`src/rtl/tvip_axi_types_pkg.sv`:
```
// Shared AXI burst encodings, sequencer state type and small pack/unpack helpers
// used by the burst sequencer and its address calculator.
package tvip_axi_types_pkg;

  localparam int TVIP_AXI_4KB_BOUNDARY = 4096;

  typedef enum logic [2:0] {
    TVIP_AXI_BURST_SIZE_1_BYTE    = 3'd0,
    TVIP_AXI_BURST_SIZE_2_BYTES   = 3'd1,
    TVIP_AXI_BURST_SIZE_4_BYTES   = 3'd2,
    TVIP_AXI_BURST_SIZE_8_BYTES   = 3'd3,
    TVIP_AXI_BURST_SIZE_16_BYTES  = 3'd4,
    TVIP_AXI_BURST_SIZE_32_BYTES  = 3'd5,
    TVIP_AXI_BURST_SIZE_64_BYTES  = 3'd6,
    TVIP_AXI_BURST_SIZE_128_BYTES = 3'd7
  } tvip_axi_burst_size;

  typedef enum logic [1:0] {
    TVIP_AXI_FIXED_BURST        = 2'b00,
    TVIP_AXI_INCREMENTING_BURST = 2'b01,
    TVIP_AXI_WRAPPING_BURST     = 2'b10
  } tvip_axi_burst_type;

  typedef logic [7:0] tvip_axi_burst_length;

  typedef enum logic {
    SEQ_IDLE   = 1'b0,
    SEQ_ACTIVE = 1'b1
  } tvip_axi_seq_state;

  function automatic int unsigned unpack_burst_size(input logic [2:0] size);
    return 32'd1 << size;
  endfunction

  function automatic logic [2:0] pack_burst_size(input int unsigned bytes);
    return 3'($clog2(bytes));
  endfunction

  function automatic int unsigned unpack_burst_length(input tvip_axi_burst_length length);
    return {24'd0, length} + 32'd1;
  endfunction

  function automatic tvip_axi_burst_length pack_burst_length(input int unsigned beats);
    return tvip_axi_burst_length'(beats - 32'd1);
  endfunction

endpackage

```
`src/rtl/tvip_axi_beat_address_calc.sv`:
```
// Combinational beat address step (FIXED/INCR/WRAP) and byte-lane strobe for the
// resulting address. With advance_i low the current address passes through.
module tvip_axi_beat_address_calc
  import tvip_axi_types_pkg::*;
#(
  parameter int ADDRESS_WIDTH = 32,
  parameter int DATA_WIDTH    = 64
) (
  input  logic [ADDRESS_WIDTH-1:0] cur_address_i,
  input  logic                     advance_i,
  input  logic [2:0]               size_i,
  input  logic [1:0]               burst_i,
  input  logic [ADDRESS_WIDTH-1:0] wrap_lo_i,
  input  logic [ADDRESS_WIDTH-1:0] wrap_bytes_i,
  output logic [ADDRESS_WIDTH-1:0] beat_address_o,
  output logic [DATA_WIDTH/8-1:0]  beat_strobe_o
);

  localparam int DATA_BYTES = DATA_WIDTH / 8;
  localparam logic [ADDRESS_WIDTH-1:0] LANE_MASK = ADDRESS_WIDTH'(DATA_BYTES - 1);

  logic [ADDRESS_WIDTH-1:0] bytes;
  logic [ADDRESS_WIDTH-1:0] step_address;
  logic [ADDRESS_WIDTH-1:0] next_address;
  logic [ADDRESS_WIDTH-1:0] lane_lo;
  logic [ADDRESS_WIDTH-1:0] lane_hi;

  always_comb begin
    bytes        = ADDRESS_WIDTH'(1) << size_i;
    step_address = cur_address_i + bytes;
    next_address = (cur_address_i & ~(bytes - ADDRESS_WIDTH'(1))) + bytes;
    case (burst_i)
      TVIP_AXI_FIXED_BURST:    next_address = cur_address_i;
      TVIP_AXI_WRAPPING_BURST: next_address = (step_address == wrap_lo_i + wrap_bytes_i)
                                              ? wrap_lo_i : step_address;
      default:                 next_address = (cur_address_i & ~(bytes - ADDRESS_WIDTH'(1))) + bytes;
    endcase
    beat_address_o = advance_i ? next_address : cur_address_i;

    // Lanes run from the beat's own offset up to the end of its size-aligned group.
    lane_lo = beat_address_o & LANE_MASK;
    lane_hi = ((beat_address_o & ~(bytes - ADDRESS_WIDTH'(1))) & LANE_MASK) + bytes - ADDRESS_WIDTH'(1);
    beat_strobe_o = '0;
    for (int i = 0; i < DATA_BYTES; i++) begin
      beat_strobe_o[i] = (ADDRESS_WIDTH'(i) >= lane_lo) && (ADDRESS_WIDTH'(i) <= lane_hi);
    end
  end

endmodule

```
`src/rtl/tvip_axi_burst_sequencer.sv`:
```
// Turns one AXI4 burst command into registered per-beat address/strobe/LAST,
// dropping and flagging commands that break burst legality rules.
module tvip_axi_burst_sequencer
  import tvip_axi_types_pkg::*;
#(
  parameter int ID_WIDTH      = 4,
  parameter int ADDRESS_WIDTH = 32,
  parameter int DATA_WIDTH    = 64
) (
  input  logic                     aclk,
  input  logic                     areset_n,
  input  logic                     cmd_valid,
  output logic                     cmd_ready,
  input  logic [ID_WIDTH-1:0]      cmd_id,
  input  logic [ADDRESS_WIDTH-1:0] cmd_address,
  input  logic [7:0]               cmd_length,
  input  logic [2:0]               cmd_size,
  input  logic [1:0]               cmd_burst,
  output logic                     cmd_error,
  output logic                     beat_valid,
  input  logic                     beat_ready,
  output logic [ID_WIDTH-1:0]      beat_id,
  output logic [ADDRESS_WIDTH-1:0] beat_address,
  output logic [7:0]               beat_index,
  output logic [DATA_WIDTH/8-1:0]  beat_strobe,
  output logic                     beat_last,
  output logic                     busy
);

  localparam int DATA_BYTES    = DATA_WIDTH / 8;
  localparam int SIZE_MAX      = $clog2(DATA_BYTES);
  localparam int BOUNDARY_BITS = $clog2(TVIP_AXI_4KB_BOUNDARY);

  // Handshakes: a transfer happens on a rising aclk edge where valid && ready;
  // beat_* stay stable while beat_valid && !beat_ready.
  tvip_axi_seq_state state_q, state_d;

  logic                     valid_q, last_q, error_q;
  logic [ID_WIDTH-1:0]      id_q;
  logic [ADDRESS_WIDTH-1:0] addr_q, wrap_lo_q, wrap_bytes_q;
  logic [7:0]               index_q, length_q;
  logic [2:0]               size_q;
  logic [1:0]               burst_q;
  logic [DATA_BYTES-1:0]    strobe_q;

  logic                     accept, illegal, load, beat_step, beat_done;
  logic [ADDRESS_WIDTH-1:0] cmd_bytes, cmd_total_bytes, cmd_aligned, cmd_wrap_lo;
  logic [ADDRESS_WIDTH:0]   incr_first, incr_end;
  logic [8:0]               cmd_beats;
  logic                     crosses_4kb, wrap_len_ok, wrap_unaligned, size_too_big;
  logic [ADDRESS_WIDTH-1:0] calc_address;
  logic [DATA_BYTES-1:0]    calc_strobe;

  always_comb begin
    cmd_bytes       = ADDRESS_WIDTH'(1) << cmd_size;
    cmd_beats       = {1'b0, cmd_length} + 9'd1;
    cmd_total_bytes = ADDRESS_WIDTH'(cmd_beats) << cmd_size;
    cmd_aligned     = cmd_address & ~(cmd_bytes - ADDRESS_WIDTH'(1));
    cmd_wrap_lo     = cmd_address & ~(cmd_total_bytes - ADDRESS_WIDTH'(1));
    incr_first      = {1'b0, cmd_aligned};
    incr_end        = incr_first + {1'b0, cmd_total_bytes} - (ADDRESS_WIDTH+1)'(1);
    crosses_4kb     = (incr_end >> BOUNDARY_BITS) != (incr_first >> BOUNDARY_BITS);
    wrap_len_ok     = cmd_length inside {8'd1, 8'd3, 8'd7, 8'd15};
    wrap_unaligned  = (cmd_address & (cmd_bytes - ADDRESS_WIDTH'(1))) != '0;
    size_too_big    = int'(cmd_size) > SIZE_MAX;
    illegal = (cmd_burst == 2'b11) || size_too_big
           || ((cmd_burst == TVIP_AXI_WRAPPING_BURST) && (!wrap_len_ok || wrap_unaligned))
           || ((cmd_burst == TVIP_AXI_FIXED_BURST) && (cmd_length > 8'd15))
           || ((cmd_burst == TVIP_AXI_INCREMENTING_BURST) && crosses_4kb);
  end

  assign beat_done = valid_q && beat_ready && last_q;
  assign beat_step = valid_q && beat_ready && !last_q;
  assign cmd_ready = (state_q == SEQ_IDLE) || beat_done;
  assign accept    = cmd_valid && cmd_ready;
  assign load      = accept && !illegal;

  always_comb begin
    state_d = state_q;
    case (state_q)
      SEQ_IDLE:   if (load) state_d = SEQ_ACTIVE;
      SEQ_ACTIVE: if (beat_done && !load) state_d = SEQ_IDLE;
      default:    state_d = SEQ_IDLE;
    endcase
  end

  always_ff @(posedge aclk) begin
    if (!areset_n) state_q <= SEQ_IDLE;
    else           state_q <= state_d;
  end

  // On load the calculator passes cmd_address through to get beat 0's strobe.
  tvip_axi_beat_address_calc #(
    .ADDRESS_WIDTH (ADDRESS_WIDTH),
    .DATA_WIDTH    (DATA_WIDTH)
  ) u_calc (
    .cur_address_i  (load ? cmd_address : addr_q),
    .advance_i      (!load),
    .size_i         (load ? cmd_size : size_q),
    .burst_i        (burst_q),
    .wrap_lo_i      (wrap_lo_q),
    .wrap_bytes_i   (wrap_bytes_q),
    .beat_address_o (calc_address),
    .beat_strobe_o  (calc_strobe)
  );

  always_ff @(posedge aclk) begin
    if (!areset_n) begin
      valid_q      <= 1'b0;
      last_q       <= 1'b0;
      error_q      <= 1'b0;
      id_q         <= '0;
      addr_q       <= '0;
      wrap_lo_q    <= '0;
      wrap_bytes_q <= '0;
      index_q      <= '0;
      length_q     <= '0;
      size_q       <= '0;
      burst_q      <= '0;
      strobe_q     <= '0;
    end else begin
      error_q <= accept && illegal;
      if (load) begin
        valid_q      <= 1'b1;
        id_q         <= cmd_id;
        length_q     <= cmd_length;
        size_q       <= cmd_size;
        burst_q      <= cmd_burst;
        wrap_lo_q    <= cmd_wrap_lo;
        wrap_bytes_q <= cmd_total_bytes;
        addr_q       <= calc_address;
        strobe_q     <= calc_strobe;
        index_q      <= 8'd0;
        last_q       <= (cmd_length == 8'd0);
      end else if (beat_step) begin
        addr_q   <= calc_address;
        strobe_q <= calc_strobe;
        index_q  <= index_q + 8'd1;
        last_q   <= ((index_q + 8'd1) == length_q);
      end else if (beat_done) begin
        valid_q <= 1'b0;
        last_q  <= 1'b0;
      end
    end
  end

  assign cmd_error    = error_q;
  assign beat_valid   = valid_q;
  assign beat_id      = id_q;
  assign beat_address = addr_q;
  assign beat_index   = index_q;
  assign beat_strobe  = strobe_q;
  assign beat_last    = last_q;
  assign busy         = (state_q == SEQ_ACTIVE);

endmodule
```
`config.mk`:
```
export PLATFORM = asap7
export DESIGN_NAME = tvip_axi_burst_sequencer
export DESIGN_NICKNAME = d
export VERILOG_FILES = /design/src/rtl/tvip_axi_types_pkg.sv /design/src/rtl/tvip_axi_beat_address_calc.sv /design/src/rtl/tvip_axi_burst_sequencer.sv
export SDC_FILE = /design/constraint.sdc
export NUM_CORES = 1
export LEC_CHECK = 0
export ABC_AREA = 1
export BUFFER_PORTS_ARGS = -buffer_cell BUFx2_ASAP7_75t_R
export CAP_MARGIN = 5
export CORE_ASPECT_RATIO = 0.9
export CORE_MARGIN = 0.75
export CORE_UTILIZATION = 50
export CORNER = BC
export CTS_CLUSTER_DIAMETER = 50
export DETAILED_ROUTE_END_ITERATION = 12
export PLACE_DENSITY = 0.7
export SLEW_MARGIN = 20
export SYNTH_ARGS = -nofsm -noshare
export SYNTH_HDL_FRONTEND = slang
export SYNTH_SLANG_ARGS = --single-unit
export TNS_END_PERCENT = 100
```
`constraint.sdc`:
```
# times in ps, capacitances in fF
create_clock -name aclk -period 1118 [get_ports aclk]
set_input_delay 223.6 -clock aclk [delete_from_list [all_inputs] [get_ports aclk]]
set_output_delay 223.6 -clock aclk [all_outputs]
set_load 2 [all_outputs]
```
==> impl_metrics.csv, run 1 <==
group,metric,value,unit
sta,fin_crit_sh,93.0,%
floorplan,io_pins,110,
grt,grt_max_degree,61,
outcome,status,"finished clean",
logic_synthesis,synth_cell_types,41,
sta,slew_headroom,39.2,%
setup_path,cp_slowest_cell,"BUFx3",
finish,n_fill_cell,2207,
power,leakage,0.142,µW
place,gp_congestion,0.621,
setup_path,cp-end-kind,"register",
finish,regArea,34.1,µm²
clock_network,cts_tree,"built",
sta,worstMarginPinSlew,194,ps
min_path,min_path_cells,1,
routing,drt_wl_total,4.72,mm
finish,diodes,0,
job,drv_cap,0,
logic_synthesis,ys.warnings.count,1,
power,power_density,2620,nW/µm²
sta,rsz0062_at_grt,"no",
clock_network,clk_latency,66,ps
place,place_ws,33.1,ps
clock_network,cts-hold-fix-buffers,0,
grt,grt_overflow,0,
setup_path,r2r_start,"wrap_lo_q[0]",
floorplan,rows,70,
floorplan,die_area,470,µm²
setup_path,r2r_slack,340,ps
setup_path,path_class,"in -> reg",
setup_path,r2r_end,"beat_address[30]",
clock_network,ctsHtreeMaxLevel,4,
sta,setup_violations,0,
finish,fin_nets,1982,
logic_synthesis,async_flop_share,0,%
finish,finish.utilization,54.4,%
min_path,worstHoldEndpoint,"wrap_lo_q[28]",
logic_synthesis,syn_area_per_cell,0.110,µm²
clock_network,cts_resized,0,
routing,drt_iter0_drc,260,
setup_path,start_kind,"input pin",
setup_path,cp_slowest_stage_delay,41,ps
floorplan,die_w,22.8,µm
place,placed_cells,2045,
clock_network,clock-root-buffer,"BUFx4",
setup_path,cp_max_fo,31,
clock_network,cts_setup_buffers,0,
clock_network,clock_sinks,117,
min_path,hp-start,"wrap_lo_q[28]",
finish,mostFrequentLayoutCell,"INVx1",
floorplan,core,401,µm²
routing,via_count,16000,
routing,drt.antenna.violating_nets,0,
sta,timing.final.hold_violations,0,
sta,holdWs,35.3,ps
place,place_hpwl,3.75,mm
clock_network,cts_buffers,17,
clock_network,clk_pin_slew,12,ps
logic_synthesis,synth_cells,1856,
finish,drive_above_1_share,24.9,%
sta,final.setup.tns,0,ps
sta,fin_crit,1039,ps
floorplan,die_h,20.7,µm
finish,fin_cells,2077,
clock_network,clk_path_buf_depth,2,
grt,grt_pass1_vias,14700,
routing,drc,0,
routing,first_pass_iters,6,
finish,multi_input_area,150,µm²
sta,max_freq,962,MHz
logic_synthesis,synth-main-ff-cell,"DFFHQNx1",
min_path,hold_path_class,"reg -> reg",
finish,area_delta_synth_final,7.13,%
grt,grt_use_total,12.3,%
floorplan,start_util,50.8,%
setup_path,cp_data_arrival_time,1086,ps
routing,wire_per_inst,2.27,µm
grt,grt_pass1_wl,7.43,mm
sta,fin_skew,4.96,ps
place,port_buffers,109,
power,peakVddDrop,1490,µV
sta,timing.final.ws_setup,78.7,ps
routing,routed_via_density,7.72,
setup_path,r2r_cells,35,
logic_synthesis,ys_seq_elements,117,
sta,slew_violations,0,
logic_synthesis,syn_nets,1914,
logic_synthesis,syn_area,204,µm²
finish,final_cell_mix,"INVx1 (298), NAND2x1 (234), AOI21x1 (192), NOR2x1 (163), OAI21x1 (163)",
setup_path,crit_required,1165,ps
logic_synthesis,synth_seq_area_share,16.7,%
setup_path,cpMostUsedCell,"OAI21x1",
flip-flops by register name (all words and copies together), names as in the netlist, 2 cells and up:
signal        flops
wrap_bytes_q     16
beat_id           4
beat_address     32
size_q            3
wrap_lo_q        32
length_q          8
burst_q           2
beat_index        8
beat_strobe       8
kinds of logic (layout without fill, tap and decap cells):
| family | count (synthesis) | count (layout) | share of synthesized area [%] |
|---|---|---|---|
| DFF | 117 | 117 | 16.7 |
| buffers and inverters | 385 | 466 | 9.64 |
| adders and majority gates | 5 | 5 | 0.501 |
| AOI/OAI and AO/OA | 671 | 671 | 37.2 |
| xor gates and xnor gates | 88 | 88 | 6.95 |
| and+or+nand+nor | 590 | 590 | 29.0 |
worst max-delay path by stage:
stage,start,to,slack [ps],depth (start not counted)
2_1_floorplan,cmd_length[2],beat_strobe[2],159,40
3_3_place_gp,cmd_length[0],beat_strobe[6],39,43
3_5_place_dp,cmd_length[0],beat_strobe[6],33,41
4_1_cts,cmd_length[0],beat_strobe[1],95,42
5_1_grt,cmd_length[0],beat_strobe[1],57,43
6_report,cmd_length[0],beat_address[30],79,38
through the flow:
stage | power (µW) | cell area, µm²
2_1_floorplan | 339 | 204
3_3_place_gp | 361 | 211
3_5_place_dp | 363 | 211
4_1_cts | 573 | 218
5_1_grt | 588 | 218
6_report | 571 | 218
final cells by class:
class                   count  share of cell area (%)
clock inverters            11                    1.02
repair buffers            124                    4.32
well taps                 140                    1.87
clock buffers              21                    2.16
flip-flops and latches    117                    15.6
multi-input cells        1354                    68.7
inverters                 310                    6.29
critical path, delay by kind of cell:
| kind | cells | cell delay [ps] |
|---|---|---|
| AOI/OAI and AO/OA | 11 | 209 |
| xor gates and xnor gates | 4 | 109 |
| buffers and inverters | 6 | 137 |
| and+or+nand+nor | 17 | 354 |
synthesized netlist by cell type, types with 38 or more instances:
library cell	n	area share, %
BUFx2	63	2.3
NAND2x1	234	10
AND2x2	43	1.8
AOI21x1	192	11
XOR2x2	69	5.4
OA21x2	125	6.3
INVx1	298	6.4
NAND3x1	51	4.0
DFFHQNx1	117	17
AO21x1	94	4.0
OAI21x1	163	9.3
NOR2x1	163	7.0
AND3x1	38	1.6
layer usage:
metal  vias up  wire length, µm  track usage, %
M1        6252                -               -
M2        8806             1830            28.8
M3         853             2430            26.0
M4         114              367            2.36
M5           5               82            1.93
M6           0                7               0
M7           -                0               0
power by group:
group	leakage (µW)	internal [µW]	switching [µW]	total (µW)
sequential	0.0192	166	4.58	171
combinational	0.117	69.4	118	187
clock	0.00553	128	84.6	213
total	0.142	364	207	571
Note: power is estimated with default switching activity, not from simulation.
==> run 2, diff against run 1 <==
Settings changed: CORE_UTILIZATION 50 to 62, GPL_ROUTABILITY_DRIVEN from default to 0, PLACE_DENSITY 0.7 to 0.83.
==> impl_metrics.csv, run 2 (synthesis gave the netlist of run 1 again) <==
group,metric,value,unit
outcome,status,"finished clean",
sta,worstMarginPinSlew,192,ps
setup_path,crit_path_end,"beat_address[17]",
grt,grt.m3_usage,31.9,%
setup_path,r2r_start,"wrap_lo_q[0]",
routing,first_pass_iters,4,
power,power_density,2800,nW/µm²
setup_path,cp_max_fo,31,
routing,drt.antenna.violating_nets,0,
grt,m4_usage,3.29,%
sta,final.setup.tns,0,ps
clock_network,cts_resized,0,
power,netSwitchingPower,200,µW
setup_path,cp_slowest_stage_delay,37,ps
grt,grt_overflow,0,
grt,grt_pass1_vias,15100,
finish,fin_nets,1983,
setup_path,r2r_end,"beat_strobe[5]",
clock_network,clk_pin_slew,12,ps
sta,timing.final.hold_violations,0,
clock_network,clock_sinks,117,
setup_path,r2r_cells,40,
power,p_clk_share,41.1,%
routing,wire_per_inst,2.25,µm
setup_path,cp_slowest_cell,"NOR2x2",
clock_network,ctsHtreeMaxLevel,4,
place,port_buffers,109,
grt,grt_max_degree,61,
grt,grt_pass1_wl,7.39,mm
clock_network,clk_path_buf_depth,2,
min_path,hold_path_class,"reg -> reg",
grt,grt_use_total,14.7,%
floorplan,start_util,62.9,%
sta,rsz0062_at_grt,"no",
floorplan,die_h,18.7,µm
setup_path,cp_data_arrival_time,1084,ps
setup_path,crit_required,1168,ps
sta,slew_headroom,40.1,%
finish,area_delta_synth_final,7.04,%
power,internal_power,409,µW
setup_path,path_class,"in -> reg",
sta,fin_crit,1034,ps
grt,grt_use_m2,33.2,%
sta,max_freq,967,MHz
finish,diodes,0,
finish,fin_cells,2064,
routing,routed_via_density,7.82,
sta,fin_skew,4.31,ps
place,placed_cells,2032,
routing,drt_iter0_drc,323,
job,drv_cap,0,
power,switching_share,32.9,%
grt,grt_busiest_layer,"M2",
floorplan,rows,63,
power,leakage,0.144,µW
floorplan,core,324,µm²
setup_path,cp-end-kind,"register",
sta,slew_violations,0,
clock_network,cts-hold-fix-buffers,0,
finish,mostFrequentLayoutCell,"INVx1",
power,pwr-share-seq,28.0,%
power,peakVddDrop,1730,µV
sta,setup_violations,0,
floorplan,die_w,20.6,µm
finish,drive_above_1_share,25.0,%
clock_network,cts_buffers,17,
finish,final_cell_mix,"INVx1 (298), NAND2x1 (234), AOI21x1 (192), NOR2x1 (163), OAI21x1 (163)",
routing,drt_wl_total,4.64,mm
power,p_comb_share,30.9,%
floorplan,die_area,385,µm²
setup_path,worstSetupStartpoint,"cmd_length[1]",
clock_network,cts_setup_buffers,0,
routing,via_count,16100,
clock_network,clk_latency,63,ps
clock_network,clock-root-buffer,"BUFx4",
sta,fin_crit_sh,92.5,%
clock_network,cts_tree,"built",
setup_path,start_kind,"input pin",
place,place_hpwl,3.61,mm
setup_path,r2r_slack,342,ps
floorplan,io_pins,110,
routing,drc,0,
-- run 2: layout make-up --
type / instances / area [µm²]
clock buffer: 29 / 6.77
timing repair buffer: 125 / 9.52
fill: 1702 / 106
multi-input combinational: 1354 / 150
sequential: 117 / 34.1
tap: 126 / 3.67
inverter: 310 / 13.7
clock inverter: 3 / 0.292
-- run 2: critical path, delay by kind of cell --
kind	cells	cell delay, ps
XOR/XNOR	2	57
buffers and inverters	6	147
AO/OA/AOI/OAI	13	273
AND/OR/NAND/NOR	17	339
-- run 2: through the flow --
stage          util [%]  hold WS, ps  total power [µW]  cell area, µm²  setup WS, ps
4_1_cts            67.3         35.1               609             218           101
3_3_place_gp       65.1         34.6               361             211          51.3
6_report           67.3         35.6               610             218          84.3
3_5_place_dp       65.1         34.6               362             211          39.8
2_1_floorplan         -         33.4               339             204           159
5_1_grt            67.3         36.6               623             218          57.4
-- run 2: metal layers --
layer  routed length [µm]  vias to the layer above
M7                      0                        -
M6                      0                        0
M5                     81                        0
M4                    518                      102
M3                   2390                     1057
M2                   1640                     8735
M1                      -                     6254
-- run 2: worst min-delay path by stage --
| stage | to | from | depth (start not counted) | slack (ps) |
|---|---|---|---|---|
| CTS | wrap_lo_q[28] | wrap_lo_q[28] | 1 | 35 |
| global route | wrap_lo_q[16] | wrap_lo_q[16] | 1 | 37 |
| global placement | wrap_lo_q[28] | wrap_lo_q[28] | 1 | 35 |
| floorplan | wrap_lo_q[16] | wrap_lo_q[16] | 1 | 33 |
| detailed placement | wrap_lo_q[16] | wrap_lo_q[16] | 1 | 35 |
| finish | wrap_lo_q[28] | wrap_lo_q[28] | 1 | 36 |
-- run 2: power by group through the flow --
stage / sequential (µW) / clock (µW) / combinational, µW
3_3_place_gp: 176 / 0 / 185
6_report: 171 / 251 / 188
4_1_cts: 171 / 251 / 187
3_5_place_dp: 176 / 0 / 187
2_1_floorplan: 175 / 0 / 164
5_1_grt: 171 / 256 / 196
==> run 3, diff against run 2 <==
--- a/config.mk
+++ b/config.mk
@@ -10,3 +10,3 @@
 export CAP_MARGIN = 5
-export CORE_ASPECT_RATIO = 0.9
+export CORE_ASPECT_RATIO = 1.1
 export CORE_MARGIN = 0.75
==> constraint.sdc (replaced) <==
# times in ps, capacitances in fF
create_clock -name aclk -period 1118 [get_ports aclk]
set_input_delay 167.7 -clock aclk [delete_from_list [all_inputs] [get_ports aclk]]
set_output_delay 167.7 -clock aclk [all_outputs]
set_load 2 [all_outputs]
==> impl_metrics.csv, run 3 (synthesis gave the netlist of run 1 again) <==
group,metric,value,unit
clock_network,cts_setup_buffers,0,
sta,timing.final.hold_violations,0,
setup_path,crit_required,1169,ps
routing,drc,0,
clock_network,cts_resized,0,
sta,holdWs,35.0,ps
min_path,min_path_cells,1,
clock_network,cts_buffers,17,
routing,wire_per_inst,2.23,µm
power,peakVddDrop,1060,µV
finish,drive_above_1_share,24.9,%
finish,area_delta_synth_final,6.76,%
routing,first_pass_iters,6,
sta,max_freq,979,MHz
clock_network,clock_sinks,117,
finish,final_cell_mix,"INVx1 (298), NAND2x1 (234), AOI21x1 (192), NOR2x1 (163), OAI21x1 (163)",
setup_path,r2r_slack,328,ps
grt,grt_overflow,0,
setup_path,path_class,"in -> reg",
routing,m2_length,1.51,mm
sta,fin_crit,1022,ps
floorplan,rows,70,
setup_path,cpMostUsedCell,"AOI21x1",
clock_network,cts_tree,"built",
power,leakage,0.142,µW
grt,grt_use_total,14.9,%
outcome,status,"finished clean",
setup_path,cp-end-kind,"register",
min_path,hold_path_class,"reg -> reg",
sta,slew_headroom,29.6,%
finish,n_fill_cell,1763,
setup_path,start_kind,"input pin",
sta,slew_violations,0,
floorplan,core,327,µm²
clock_network,clk_pin_slew,13,ps
floorplan,start_util,62.4,%
clock_network,clock-root-buffer,"BUFx4",
sta,fin_crit_sh,91.4,%
clock_network,cts-hold-fix-buffers,0,
sta,final.setup.tns,0,ps
routing,drt.antenna.violating_nets,0,
clock_network,ctsHtreeMaxLevel,4,
sta,worstMarginPinSlew,225,ps
floorplan,die_w,18.8,µm
setup_path,cp_slowest_cell,"NOR3x1",
finish,fin_nets,1980,
setup_path,cp_slowest_stage_delay,54,ps
clock_network,clk_path_buf_depth,2,
finish,mostFrequentLayoutCell,"INVx1",
routing,route.m3.wl,2.58,mm
setup_path,cp_data_arrival_time,1073,ps
floorplan,die_area,385,µm²
job,drv_cap,0,
floorplan,die_h,20.5,µm
routing,drt_wl_total,4.62,mm
floorplan,io_pins,110,
sta,setup_violations,0,
grt,grt_pass1_vias,15200,
grt,grt_pass1_wl,7.29,mm
sta,fin_skew,4.93,ps
finish,diodes,0,
routing,via_count,16000,
clock_network,clk_latency,65,ps
routing,drt_iter0_drc,253,
power,power_density,2570,nW/µm²
routing,dr.max_layer_used,"M6",
sta,rsz0062_at_grt,"no",
place,port_buffers,109,
grt,grt_max_degree,61,
routing,wl_m4,395,µm
place,place_hpwl,3.65,mm
setup_path,cp_max_fo,23,
setup_path,r2r_cells,35,
routing,routed_via_density,7.73,
==> run 3: worst paths after layout <==
check / startpoint / endpoint
min reg2reg: wrap_lo_q[9] / wrap_lo_q[9]
min: wrap_lo_q[9] / wrap_lo_q[9]
max: cmd_size[0] / beat_address[17]
max reg2reg: wrap_lo_q[0] / beat_address[17]
==> run 3: critical path, delay by kind of cell <==
family	cells	cell delay, ps
xor gates and xnor gates	3	90
and+or+nand+nor	16	350
AOI/OAI and AO/OA	12	261
buffers and inverters	5	154
==> run 3: routing by layer <==
metal	GRT usage [%]	vias up
M1	-	6249
M4	2.28	149
M7	0	-
M5	3.10	4
M6	0	0
M3	35.1	905
M2	30.5	8739
==> run 3: per-stage QoR <==
stage | worst slack [ps] | instance area (µm²) | instances | total power [µW] | util [%]
floorplan | 215 | 204 | 1856 | 339 | -
global placement | 78.5 | 211 | 2043 | 359 | 64.7
detailed placement | 59.5 | 211 | 2043 | 362 | 64.7
CTS | 124 | 218 | 2075 | 560 | 66.6
global route | 79.3 | 218 | 2075 | 574 | 66.6
finish | 96.3 | 218 | 2075 | 560 | 66.6
==> run 3: layout make-up <==
type,count,area (µm²),share of cell area (%)
inverter,310,13.7,6.31
clock buffer,20,4.27,1.96
sequential,117,34.1,15.7
multi-input combinational,1354,150,69.0
timing repair buffer,122,9.20,4.23
clock inverter,12,2.13,0.978
tap,140,4.08,1.88
==> run 3: report_power, final <==
| group | internal [µW] | switching [µW] |
|---|---|---|
| logic | 69.3 | 118 |
| registers | 166 | 4.51 |
| clock network | 117 | 84.8 |
| total | 353 | 207 |
